[config.mk]
export PLATFORM = ihp-sg13g2
export DESIGN_NAME = unary_add_n_m
export DESIGN_NICKNAME = d
export VERILOG_FILES = /design/src/rtl/unary_add_pkg.sv /design/src/rtl/unary_popcount.sv /design/src/rtl/unary_add_n_m.sv
export SDC_FILE = /design/constraint.sdc
export NUM_CORES = 1
export LEC_CHECK = 0
export BUFFER_PORTS_ARGS = -buffer_cell sg13g2_buf_2
export CORE_AREA = 30 30 93 96
export CTS_CLUSTER_DIAMETER = 30
export DETAILED_ROUTE_END_ITERATION = 7
export DIE_AREA = 0 0 123 126
export HOLD_SLACK_MARGIN = 0.12
export PLACE_DENSITY = 0.34
export SYNTH_ARGS = -nofsm -noshare
export SYNTH_HDL_FRONTEND = slang
export SYNTH_HIERARCHICAL = 1
export SYNTH_SLANG_ARGS = --single-unit
[constraint.sdc]
create_clock -name clk -period 1 [get_ports clk]
set_input_delay 0 -clock clk [delete_from_list [all_inputs] [get_ports clk]]
set_output_delay 0 -clock clk [all_outputs]
set_load 0.01 [all_outputs]
[src/rtl/unary_add_pkg.sv]
// unary_add_pkg: shared definitions for the unary modulo accumulator.
//   rw_mode_e : meaning of the rw input (accumulate / emit)
//   cw_width  : width of the internal count register
package unary_add_pkg;

  typedef enum logic {
    RW_ACC  = 1'b0,
    RW_EMIT = 1'b1
  } rw_mode_e;

  // Wide enough for count + popcount before the wrap: max MOD-1+LANES.
  function automatic int unsigned cw_width(input int unsigned mod, input int unsigned lanes);
    return $clog2(mod + lanes);
  endfunction

endpackage

[src/rtl/unary_popcount.sv]
// unary_popcount: combinational count of set bits in a LANES-wide unary word.
//   din : input  [LANES-1:0]            unary input bits
//   cnt : output [$clog2(LANES+1)-1:0]  number of bits set in din
module unary_popcount #(
  parameter int unsigned LANES = 2
) (
  input  logic [LANES-1:0]               din,
  output logic [$clog2(LANES+1)-1:0]     cnt
);

  localparam int unsigned PW = $clog2(LANES + 1);

  always_comb begin
    cnt = '0;
    for (int unsigned i = 0; i < LANES; i++) begin
      cnt = cnt + PW'(din[i]);
    end
  end

endmodule

[src/rtl/unary_add_n_m.sv]
// unary_add_n_m: modulo-MOD accumulator of unary input bits with serial
// unary read-out.
//   clk   : input        rising-edge clock
//   rst   : input        asynchronous active-high reset
//   en    : input        cycle enable
//   rw    : input        0 = accumulate din, 1 = emit count as dout pulses
//   din   : input  [LANES-1:0] unary bits, each set bit adds one
//   dout  : output       registered serial unary output
//   carry : output       registered one-cycle pulse when the count wraps
//   done  : output       registered pulse with the last dout=1 of an emit
//   therm : output [MOD-2:0] thermometer view of the count
//           (present only when UNARY_ADD_THERM_OUT_EN is defined)
//   busy  : output       count is non-zero
module unary_add_n_m
  import unary_add_pkg::*;
#(
  parameter int unsigned LANES = 2,
  parameter int unsigned MOD   = 5
) (
  input  logic             clk,
  input  logic             rst,
  input  logic             en,
  input  logic             rw,
  input  logic [LANES-1:0] din,
  output logic             dout,
  output logic             carry,
  output logic             done,
`ifdef UNARY_ADD_THERM_OUT_EN
  output logic [MOD-2:0]   therm,
`endif
  output logic             busy
);

  localparam int unsigned CW = cw_width(MOD, LANES);
  localparam int unsigned PW = $clog2(LANES + 1);

  logic [CW-1:0] count;
  logic [CW-1:0] count_nxt;
  logic [CW-1:0] sum;
  logic [PW-1:0] pop;
  logic          dout_nxt;
  logic          carry_nxt;
  logic          done_nxt;
  rw_mode_e      mode;

  unary_popcount #(
    .LANES(LANES)
  ) u_popcount (
    .din(din),
    .cnt(pop)
  );

  assign mode = rw_mode_e'(rw);
  assign sum  = count + CW'(pop);

  always_comb begin
    count_nxt = count;
    dout_nxt  = 1'b0;
    carry_nxt = 1'b0;
    done_nxt  = 1'b0;
    if (en) begin
      if (mode == RW_ACC) begin
        // LANES <= MOD, so one subtraction always brings sum below MOD.
        if (sum >= CW'(MOD)) begin
          count_nxt = sum - CW'(MOD);
          carry_nxt = 1'b1;
        end else begin
          count_nxt = sum;
        end
      end else if (count != '0) begin
        count_nxt = count - CW'(1);
        dout_nxt  = 1'b1;
        done_nxt  = (count == CW'(1));
      end
    end
  end

  always_ff @(posedge clk or posedge rst) begin
    if (rst) begin
      count <= '0;
      dout  <= 1'b0;
      carry <= 1'b0;
      done  <= 1'b0;
    end else begin
      count <= count_nxt;
      dout  <= dout_nxt;
      carry <= carry_nxt;
      done  <= done_nxt;
    end
  end

  assign busy = (count != '0);

`ifdef UNARY_ADD_THERM_OUT_EN
  always_comb begin
    therm = '0;
    for (int unsigned i = 0; i < MOD - 1; i++) begin
      therm[i] = (count > CW'(i));
    end
  end
`endif

endmodule

==> results.md, run 1 <==
* Largest net degree at the start of global routing at 9
* CP top delay family: buffers and inverters
* First-pass GRT wire length at about 2900 um
* Min cycle time layout at about 0.9 ns
* DRC at 0
* Sink Count at 6
* Final wirelength at 1791 um
* Routed via count at roughly 430
* # fillers at between 200 and 300
* Synthesized cell area at approximately 830 sq um
* # rows at 17
* Ant. Diodes at 0
* Hold Path Class: in -> async
* Power share of the sequential group at 0.518
* Mapped Nets at between 60 and 70
* Sequential area share after synthesis at 0.3530
* H-tree depth at 1
* Die Ht at between 100 and 150 um
* Critical path's slowest cell: dlygate4sd3_1
* Final Skew at about 0.0024 ns
* Max incr delay on CP at ~0.37 ns
* Internal power at about 0.64 mW
* Root Driver: buf_2
* Max-slew violation count at 0
* # setup viols final at 0
* Critical path, cell by cell: dlygate4sd3_1 > buf_2 > nand2b_2 > nor4_1 > or3_1
* PwrDens at 964.9 nW/um^2
* Grt total ovfl at 0
* Worst reg2reg setup slack at 0.13 ns
* Crit path capture type: flop
* Fmax at around 1.1 GHz
* Vias in the first global route at 456
* Worst-path clk slew at about 0.04 ns
* WL/cell at 24.88 um
* Unrepaired setup endpoints after global routing: no
* Die area at 15,500 sq um
* Cells after Synth at 57
* Finished Core Util at 0.2367
* Share of cells above drive strength 1 at 0.2222
* Crit Path Category: in -> reg
* Clock Power Share at 0.115
* Vias per cell at just under 6
* Metal4 wire length at approximately 19 um
* Hpwl dp at approximately 1400 um
* Area Overhead vs Synth at 13.94%
* PortBufs at 9
* Area of the multi-input gates at about 480 sq um
* Clock latency at the later pin of the worst-skew pair at 0.14 ns
* Buffer count from post-CTS setup fixing at 0
* Outcome: finished clean
* Synthesis warning total at 4
* Sw Share at 0.3023
* Number of hold violations in the final report at 0
* NumNets Final at 80
* Synth Flop Type: dfrbpq_1
* P_sw at 0.2768 mW
* Pins over their fanout limit at 0
* Worst relative slew slack at 0.8955
* Io pins at 10
* Detailed Routing Iterations Pass 1 at 4
* Initial drt markers at 35
* Synth Register Bits at 6
* Total core area at 4010 sq um
* Initial antenna violation count at 0
* Distinct cell type count after synthesis at 22
* Metal3 wire length at ~800 um
* Crit Path Max Fanout at 7
* MaxCap Viol Count at 0
* CTS tree: built
* N_taps at 0
* Combinational Power Share at 0.367
* Setup TNS at 0 ns
* Starting Density at 0.2077
* Fin crit share at 0.8849
* TritonCTS Buffers at 3
* Metal2 wire length at about 970 um
* Worst-margin pin slew at roughly 0.26 ns
* FF+latch area at slightly below 300 sq um
* Worst Path Buf+Inv at 2
* Critical path data required time at just over 1 ns
* Peak supply drop at roughly 6500 uV
* Global Route Usage Sum at 0.01688
* Avg Inst Size Synth at 14.61 sq um
* CTS max path bufs at 2
* Power, Total at just over 0.9 mW
* Crit start category: input pin
* Die Wd at approximately 120 um
* Post-route ant nets at 0
* Placer Congestion at about 0.5
* Critical path arrival at 0.90 ns
* Static Leak at approximately 190 nW
-- synth_stat cells (2+ instances only) --
cell type  n  area (sq um)
a21oi_1    5         45.36
nand2b_1   3         27.22
mux2_1     2         36.29
o21ai_1    3         27.22
and2_1     2         18.14
a21o_1     2         25.40
and3_1     2         25.40
xor2_1     2         29.03
nand2_1    3         21.77
dfrbpq_1   6         293.9
nor4_1     3         32.66
a22oi_1    3         32.55
nor2_1     8         58.06
inv_1      4         21.77
or2_2      2         21.77
-- cell families (layout without fill, tap and decap cells) --
group / count (synthesis) / in the layout / synth area share
AOI/OAI and AO/OA: 14 / 14 / 0.1742
buffers and inverters: 5 / 20 / 0.08062
xor gates and xnor gates: 3 / 3 / 0.05229
muxes: 2 / 2 / 0.04358
and+or+nand+nor: 27 / 27 / 0.2963
DFF: 6 / 6 / 0.3530
-- power by group through the flow --
| stage | Sequential, mW | Combinational (mW) | Clock (mW) |
|---|---|---|---|
| finish | 0.474 | 0.336 | 0.105 |
| global route | 0.485 | 0.376 | 0.122 |
| CTS | 0.475 | 0.342 | 0.110 |
| detailed placement | 0.479 | 0.336 | 0 |
| global placement | 0.482 | 0.348 | 0 |
| floorplan | 0.463 | 0.289 | 0 |
-- area by class of cell --
type,count,area share
clock buffers,3,0.02868
inverters,4,0.02294
multi-input cells,46,0.5029
flip-flops and latches,6,0.3098
repair buffers,13,0.1358
-- routing by layer --
layer   part of all wire  track usage
Metal5                 0            0
Metal4             0.011            0
Metal3              0.45      0.02724
Metal2              0.54      0.04213
-- registers in the layout (all words and copies together) (netlist names) --
name and cells:
done 1, dout 1, carry 1, count 3
-- cell usage in the layout, fill, tap and decap left out --
cell type	synthesis	routed
nor2b_1	1	1
a21o_1	2	2
nor2_1	8	8
or3_1	1	1
nor3_1	1	1
nand2b_1	3	2
and3_1	2	2
mux2_1	2	2
buf_1	0	2
nand2b_2	0	1
nor4_1	3	3
xnor2_1	1	1
a221oi_1	1	1
buf_2	0	12
and2_1	2	2
and2_2	1	1
dfrbpq_1	6	6
a22oi_1	3	3
inv_1	4	4
dlygate4sd3_1	0	2
nand2_1	3	3
a21oi_1	5	5
xor2_1	2	2
or2_2	2	2
o21ai_1	3	3
-- worst register-to-register path, delay by kind of cell, from the launching register on --
family	cells	stage delay, ns
xor gates and xnor gates	1	0.19
DFF	1	0.25
and+or+nand+nor	2	0.22
AOI/OAI and AO/OA	1	0.08
-- timing repair --
action,in CTS,in global routing
hold endpoints to repair,2,0
endpoints found under the setup margin,0,1
hold buffers,2,0
gates resized for setup,0,1
-- through the flow --
stage / hold WS [ns] / area [sq um] / cells / setup slack, ns
after floorplan: 0.09873 / 832.8 / 57 / 0.1935
after global placement: 0.2163 / 883.6 / 67 / 0.07485
after detailed placement: 0.2201 / 883.6 / 67 / 0.1050
final: 0.1919 / 948.9 / 72 / 0.1151
after CTS: 0.2025 / 943.5 / 72 / 0.09254
after global routing: 0.2107 / 948.9 / 72 / 0.03549
-- path summary, 6_finish.rpt --
path | startpoint | end | depth (start not counted)
setup / recovery | rw | count[2]$_DFFE_PP0P_ | 5
hold / removal | rst | count[0]$_DFFE_PP0P_ | 2
setup reg to reg | count[1]$_DFFE_PP0P_ | count[2]$_DFFE_PP0P_ | 4
hold reg to reg | count[0]$_DFFE_PP0P_ | done$_DFF_PP0_ | 2
max in group asynchronous | rst | count[2]$_DFFE_PP0P_ | 2
min in group clk | din[0] | carry$_DFF_PP0_ | 4
Note: power is estimated with default switching activity, not from simulation.
==> run 2: changes to the inputs <==
--- a/config.mk
+++ b/config.mk
@@ -11,7 +11,6 @@
 export DETAILED_ROUTE_END_ITERATION = 7
 export DIE_AREA = 0 0 123 126
 export HOLD_SLACK_MARGIN = 0.12
-export PLACE_DENSITY = 0.34
 export SYNTH_ARGS = -nofsm -noshare
 export SYNTH_HDL_FRONTEND = slang
 export SYNTH_HIERARCHICAL = 1
==> run 2 against run 1 <==
Effect of this change:
- sequential power down 1%
- register-to-register slack is essentially flat
- core utilization fell by 0.090 points
- first-iteration DRC count is 43% higher
- sequential cell count unchanged
- total power increased by 0.23%
- final cell count did not move
- critical path type unchanged
- largest power group unchanged
- highest routed layer unchanged
==> results.md, run 2 (synthesized netlist as in run 1, its figures left out) <==
* Outcome: finished clean
* Die Wd at 123 um (unchanged)
* Placer Congestion at 0.4911 (+1.0%)
* MaxCap Viol Count at 0 (unchanged)
* Largest Register: count
* Internal power at 0.6409 mW (+0.34%)
* Crit Path Max Fanout at 7 (unchanged)
* Io pins at 10 (unchanged)
* P_sw at 0.2767 mW (about the same)
* Fin crit share at 0.8920 (+0.007105)
* Crit start category: input pin
* Resize count post-CTS at 0 (unchanged)
* Routed via count at 422 (-1.2%)
* Final wirelength at 1639 um (-8.5%)
* Static Leak at 194.3 nW (+1.9%)
* Combinational Power Share at 0.366 (about the same)
* Worst-path clk slew at 0.04 ns (about the same)
* Fmax at 1.121 GHz (-0.80%)
* Vias per cell at 5.861 (-1.2%)
* Buffer count from post-CTS setup fixing at 0 (unchanged)
* First-pass GRT wire length at 2700 um (-6.0%)
* # setup viols final at 0 (unchanged)
* CTS max path bufs at 2 (unchanged)
* Ant. Diodes at 0 (unchanged)
* Root Driver: buf_2
* TritonCTS Buffers at 3 (unchanged)
* CTS tree: built
* Commonest cells after routing, fill and taps aside: buf_2 (13), nor2_1 (8), dfrbpq_1 (6)
* Worst-margin pin slew at 0.2587 ns (-0.003326 ns)
* Hold Path Class: in -> async
* Vias in the first global route at 472 (+3.5%)
* N_taps at 0 (unchanged)
* Worst relative slew slack at 0.8968 (+0.001326)
* WL/cell at 22.76 um (-8.5%)
* Die area at 15,500 sq um (unchanged)
* NumNets Final at 80 (unchanged)
* Max-slew violation count at 0 (unchanged)
* Worst reg2reg setup slack at 0.14 ns (about the same)
* PwrDens at 970.8 nW/um^2 (+0.61%)
* Clock Power Share at 0.124 (+0.009)
* Critical path arrival at 0.92 ns (+0.02 ns)
* Number of hold violations in the final report at 0 (unchanged)
* # rows at 17 (unchanged)
* Share of cells above drive strength 1 at 0.2222 (unchanged)
* Global Route Usage Sum at 0.01566 (-0.001224)
* Clock latency at the later pin of the worst-skew pair at 0.14 ns (about the same)
* Unrepaired setup endpoints after global routing: no
* Post-route ant nets at 0 (unchanged)
* Sw Share at 0.3015 (-0.0008000)
* Peak supply drop at 2297 uV (-65%)
* Largest net degree at the start of global routing at 9 (unchanged)
* Largest register FFs at 3 (unchanged)
* Starting Density at 0.2077 (unchanged)
* Grt total ovfl at 0 (unchanged)
* Die Ht at 126 um (unchanged)
* Sink Count at 6 (unchanged)
* Crit path capture type: flop
* Setup TNS at 0 ns (unchanged)
* Min cycle time layout at 0.8920 ns (+0.007105 ns)
* Total core area at 4010 sq um (unchanged)
* Power, Total at 0.9177 mW (+0.23%)
* Area Overhead vs Synth at 13.51%
* Critical path, cell by cell: dlygate4sd3_1 > buf_2 > nand2b_1 > nor4_1 > or3_1
* Detailed Routing Iterations Pass 1 at 2 (-2)
* Initial antenna violation count at 0 (unchanged)
* Max incr delay on CP at 0.36 ns (about the same)
* H-tree depth at 1 (unchanged)
* PortBufs at 9 (unchanged)
* DRC at 0 (unchanged)
* Final Skew at 0.0004808 ns (-0.001872 ns)
* Commonest non-fill, non-tap cell in the layout: buf_2
* Pins over their fanout limit at 0 (unchanged)
* Power share of the sequential group at 0.510 (-0.008)
* Hpwl dp at 1307 um (-9.3%)
* Initial drt markers at 50 (+43%)
* Critical path's slowest cell: dlygate4sd3_1
* Crit Path Category: in -> reg
* Critical path data required time at 1.03 ns (about the same)
-- run 2: cell types whose count changed in the layout (fill, tap and decap cells not counted) --
| cell | previous run | this run |
|---|---|---|
| buf_2 | 12 | 13 |
| buf_1 | 2 | 1 |
| nand2b_1 | 2 | 3 |
| nand2b_2 | 1 | 0 |
-- run 2: repair_timing --
action / 4_1_cts / 5_1_grt
setup endpoints to repair: 0 / 0
hold buffers: 2 / 0
endpoints found under the hold margin: 3 / 0
-- run 2: final cells by class --
| class | count | area [sq um] |
|---|---|---|
| timing repair buffer | 13 | 130.6 |
| clock buffer | 3 | 27.22 |
| inverter | 4 | 21.77 |
| multi-input combinational | 46 | 471.7 |
| sequential | 6 | 293.9 |
| fill | 289 | 3065 |
-- run 2: routing by layer --
| layer | GRT usage | up-vias | routed length [um] |
|---|---|---|---|
| Metal1 | - | 233 | - |
| Metal2 | 0.03526 | 187 | 821 |
| Metal3 | 0.02814 | 2 | 809 |
| Metal4 | 0 | 0 | 7 |
| Metal5 | 0 | - | 0 |
-- run 2: worst max-delay path, delay by kind of cell --
kind	cells	cell delay (ns)
buffers and inverters	2	0.46
AND/OR/NAND/NOR	3	0.47
-- run 2: power by group through the flow --
stage | logic [mW] | registers (mW) | clock network (mW)
3_5_place_dp | 0.332 | 0.473 | 0
4_1_cts | 0.338 | 0.469 | 0.120
6_report | 0.336 | 0.468 | 0.114
3_3_place_gp | 0.331 | 0.471 | 0
5_1_grt | 0.379 | 0.478 | 0.129
2_1_floorplan | 0.289 | 0.463 | 0
-- run 2: path summary, 6_finish.rpt --
path,from,endpoint,cells after the start
hold / removal,rst,carry$_DFF_PP0_,2
min in group clk,din[0],carry$_DFF_PP0_,4
max in group asynchronous,rst,count[2]$_DFFE_PP0P_,2
hold reg to reg,count[0]$_DFFE_PP0P_,count[0]$_DFFE_PP0P_,1
setup / recovery,rw,count[2]$_DFFE_PP0P_,5
setup reg to reg,count[1]$_DFFE_PP0P_,count[0]$_DFFE_PP0P_,5
-- run 2: metrics by stage --
stage          hold WS [ns]  setup slack, ns  instance area, sq um  std cells    util
6_report             0.2007           0.1080                 945.3         72  0.2357
5_1_grt              0.2182          0.04442                 945.3         72  0.2357
4_1_cts              0.2067           0.1083                 945.3         72  0.2357
3_5_place_dp         0.2108          0.09535                 885.4         67  0.2208
3_3_place_gp         0.2110          0.09025                 885.4         67  0.2208
2_1_floorplan       0.09873           0.1935                 832.8         57       -
==> run 3: changes to the inputs <==
--- a/config.mk
+++ b/config.mk
@@ -13,5 +13,4 @@
 export HOLD_SLACK_MARGIN = 0.12
 export SYNTH_ARGS = -nofsm -noshare
 export SYNTH_HDL_FRONTEND = slang
-export SYNTH_HIERARCHICAL = 1
 export SYNTH_SLANG_ARGS = --single-unit
==> run 3 against run 2 <==
Effect of this change:
- hold slack hardly changed
- die area stayed put
- sequential power is 4% higher
- largest cell class unchanged
==> results.md, run 3 <==
* Synth Register Bits at 6 (unchanged)
* NumNets Final at 95 (+19%)
* Outcome: finished clean
* CTS max path bufs at 2 (unchanged)
* Clock Power Share at 0.102 (-0.022)
* Unrepaired setup endpoints after global routing: no
* Largest Register: count
* Max incr delay on CP at 0.37 ns (about the same)
* Root Driver: buf_2
* Global Route Usage Sum at 0.01688 (+0.001224)
* Combinational Power Share at 0.446 (+0.080)
* Critical path, cell by cell: dlygate4sd3_1 > buf_2 > nand2_1 > a21oi_1 > dlygate4sd3_1
* Initial antenna violation count at 0 (unchanged)
* Avg Inst Size Synth at 13.12 sq um (-10%)
* Largest register FFs at 3 (unchanged)
* Number of hold violations in the final report at 0 (unchanged)
* # setup viols final at 0 (unchanged)
* Layout Cells excl Fill at 87 (+21%)
* Initial drt markers at 32 (-36%)
* Routed via count at 545 (+29%)
* Synthesis warning total at 1 (-3)
* Placed Cells at 78 (+16%)
* Synthesized cell area at 905.4 sq um (+8.7%)
* Vias in the first global route at 470 (-0.42%)
* Crit Path Max Fanout at 6 (-1)
* Mapped Nets at 75 (+19%)
* Placer Congestion at 0.4970 (+1.2%)
* Worst Path Buf+Inv at 3 (+1)
* Power share of the sequential group at 0.452 (-0.058)
* Setup WS post-layout at 0.02250 ns (-0.08546 ns)
* Cells after Synth at 69 (+21%)
* Min cycle time layout at 0.9775 ns (+0.08546 ns)
* Vias per cell at 6.264 (+6.9%)
* Peak supply drop at 2959 uV (+29%)
* Critical path's slowest cell: dlygate4sd3_1
* N_taps at 0 (unchanged)
* Critical path data required time at 1.03 ns (about the same)
* Post-synth top area share at 0.3247 (-0.02830)
* Final Skew at 0.001380 ns (+0.0008992 ns)
* Worst-path clk slew at 0.04 ns (about the same)
* H-tree depth at 1 (unchanged)
* Synth Flop Type: dfrbpq_1
* Crit start category: input pin
* Detailed Routing Iterations Pass 1 at 4 (+2)
* Critical path arrival at 1.01 ns (+0.09 ns)
* Hold Path Class: in -> async
* Die area at 15,500 sq um (unchanged)
* Sw Share at 0.3482 (+0.04667)
* Total core area at 4010 sq um (unchanged)
* Pins over their fanout limit at 0 (unchanged)
* CP top delay family: buffers and inverters
* WL/cell at 21.47 um (-5.7%)
* Largest cells by area after synthesis: dfrbpq_1 (32%), o21ai_1 (16%), buf_8 (7.8%), nor2_1 (4.8%), a21oi_1 (4.0%)
* Sequential area share after synthesis at 0.3247 (-0.02830)
* First-pass GRT wire length at 2894 um (+7.2%)
* Ant. Diodes at 0 (unchanged)
* Commonest cells after routing, fill and taps aside: o21ai_1 (16), buf_2 (12), nor2_1 (6), dfrbpq_1 (6), buf_1 (6)
* Starting Density at 0.2258 (+0.01810)
* FF+latch area at 293.9 sq um (unchanged)
* Final wirelength at 1868 um (+14%)
* Worst-margin pin slew at 0.1814 ns (-0.07732 ns)
* Worst relative slew slack at 0.9277 (+0.03084)
* Area of the multi-input gates at 506.2 sq um (+7.3%)
* Io pins at 10 (unchanged)
* Clock latency at the later pin of the worst-skew pair at 0.14 ns (about the same)
* Sink Count at 6 (unchanged)
* # fillers at 290 (+0.35%)
* Static Leak at 189.3 nW (-2.6%)
* Largest net degree at the start of global routing at 9 (unchanged)
* Crit path capture type: flop
* TritonCTS Buffers at 3 (unchanged)
* Fin Hold WS at 0.2008 ns (+0.0001420 ns)
* Hpwl dp at 1440 um (+10%)
* Internal power at 0.7007 mW (+9.3%)
* Resize count post-CTS at 0 (unchanged)
* MaxCap Viol Count at 0 (unchanged)
* Grt total ovfl at 0 (unchanged)
* # rows at 17 (unchanged)
* Crit Path Category: in -> reg
* PortBufs at 9 (unchanged)
* Top-count cell post-synth: o21ai_1
* Die Ht at 126 um (unchanged)
* Cell mode on critical path: dlygate4sd3_1
* DRC at 0 (unchanged)
* Commonest non-fill, non-tap cell in the layout: o21ai_1
* CTS tree: built
* Max-slew violation count at 0 (unchanged)
* Setup Slack @ Placement at 0.1224 ns (+0.02704 ns)
* Distinct cell type count after synthesis at 22 (unchanged)
* PwrDens at 1038 nW/um^2 (+6.9%)
* Share of cells above drive strength 1 at 0.2069 (-0.01533)
* Die Wd at 123 um (unchanged)
* Area leader, netlist: dfrbpq_1
* P_sw at 0.3744 mW (+35%)
* Setup TNS at 0 ns (unchanged)
* Area Overhead vs Synth at 14.43%
* Post-route ant nets at 0 (unchanged)
* Top post-synthesis cells by count: o21ai_1 (16), dfrbpq_1 (6), nor2_1 (6)
* Fmax at 1.023 GHz (-8.7%)
* Fin crit share at 0.9775 (+0.08546)
==> run 3: cell types whose count changed after synthesis, sizes merged, moves of 2 or more <==
cell   change
buf        +2
inv        +2
mux2       -2
nand2      +2
nand3      +2
nor2b      +3
nor4       -3
o21ai     +13
xor2       -2
==> run 3: area by class of cell <==
class | count | area share
repair buffers | 18 | 0.1681
inverters | 6 | 0.03328
flip-flops and latches | 6 | 0.2837
multi-input cells | 54 | 0.4886
clock buffers | 3 | 0.02627
==> run 3: final timing paths <==
check                                startpoint                    to  slack [ns]  depth (start not counted)
min reg2reg                count[2]$_DFFE_PP0P_       carry$_DFF_PP0_        0.37                          2
max reg2reg                count[0]$_DFFE_PP0P_        dout$_DFF_PP0_        0.07                          3
max in group asynchronous                   rst  count[1]$_DFFE_PP0P_        0.78                          2
min                                         rst        dout$_DFF_PP0_        0.20                          2
min in group clk                         din[1]  count[2]$_DFFE_PP0P_        0.20                          4
max                                          en        dout$_DFF_PP0_        0.02                          5
==> run 3: routing by layer <==
metal   up-vias  wire, um  global-route usage  part of all wire
Metal1      274         -                   -                 -
Metal2      246       942             0.04302              0.50
Metal3       23       871             0.02656              0.47
Metal4        2        49                   0             0.026
Metal5        -         5                   0            0.0027
==> run 3: through the flow <==
step | power [mW] | instance area, sq um | utilization
after floorplan | 0.8848 | 905.4 | -
after global placement | 0.9050 | 938.0 | 0.2339
after detailed placement | 0.9195 | 938.0 | 0.2339
after CTS | 1.043 | 1014 | 0.2529
after global routing | 1.143 | 1036 | 0.2584
final | 1.075 | 1036 | 0.2584
==> run 3: logic make-up after synthesis <==
family / synth area share
simple gates: 0.2926
compound gates: 0.2504
buf+inv: 0.1162
flops: 0.3247
xor+xnor: 0.01603
==> run 3: worst reg2reg max path, delay by kind of cell (launching register included) <==
kind	cells	stage delay, ns
and+or+nand+nor	1	0.11
DFF	1	0.25
buffers and inverters	1	0.38
AOI/OAI and AO/OA	1	0.08
==> run 3: what timing repair did <==
item,4_1_cts,5_1_grt
setup buffers,0,3
hold endpoints to repair,4,0
setup endpoints to repair,0,1
hold buffers,3,0
==> run 3: power by group through the flow <==
stage | Combinational, mW | Clock, mW | Sequential [mW]
global placement | 0.420 | 0 | 0.485
detailed placement | 0.430 | 0 | 0.489
floorplan | 0.429 | 0 | 0.456
finish | 0.479 | 0.110 | 0.486
CTS | 0.444 | 0.114 | 0.485
global route | 0.525 | 0.126 | 0.493
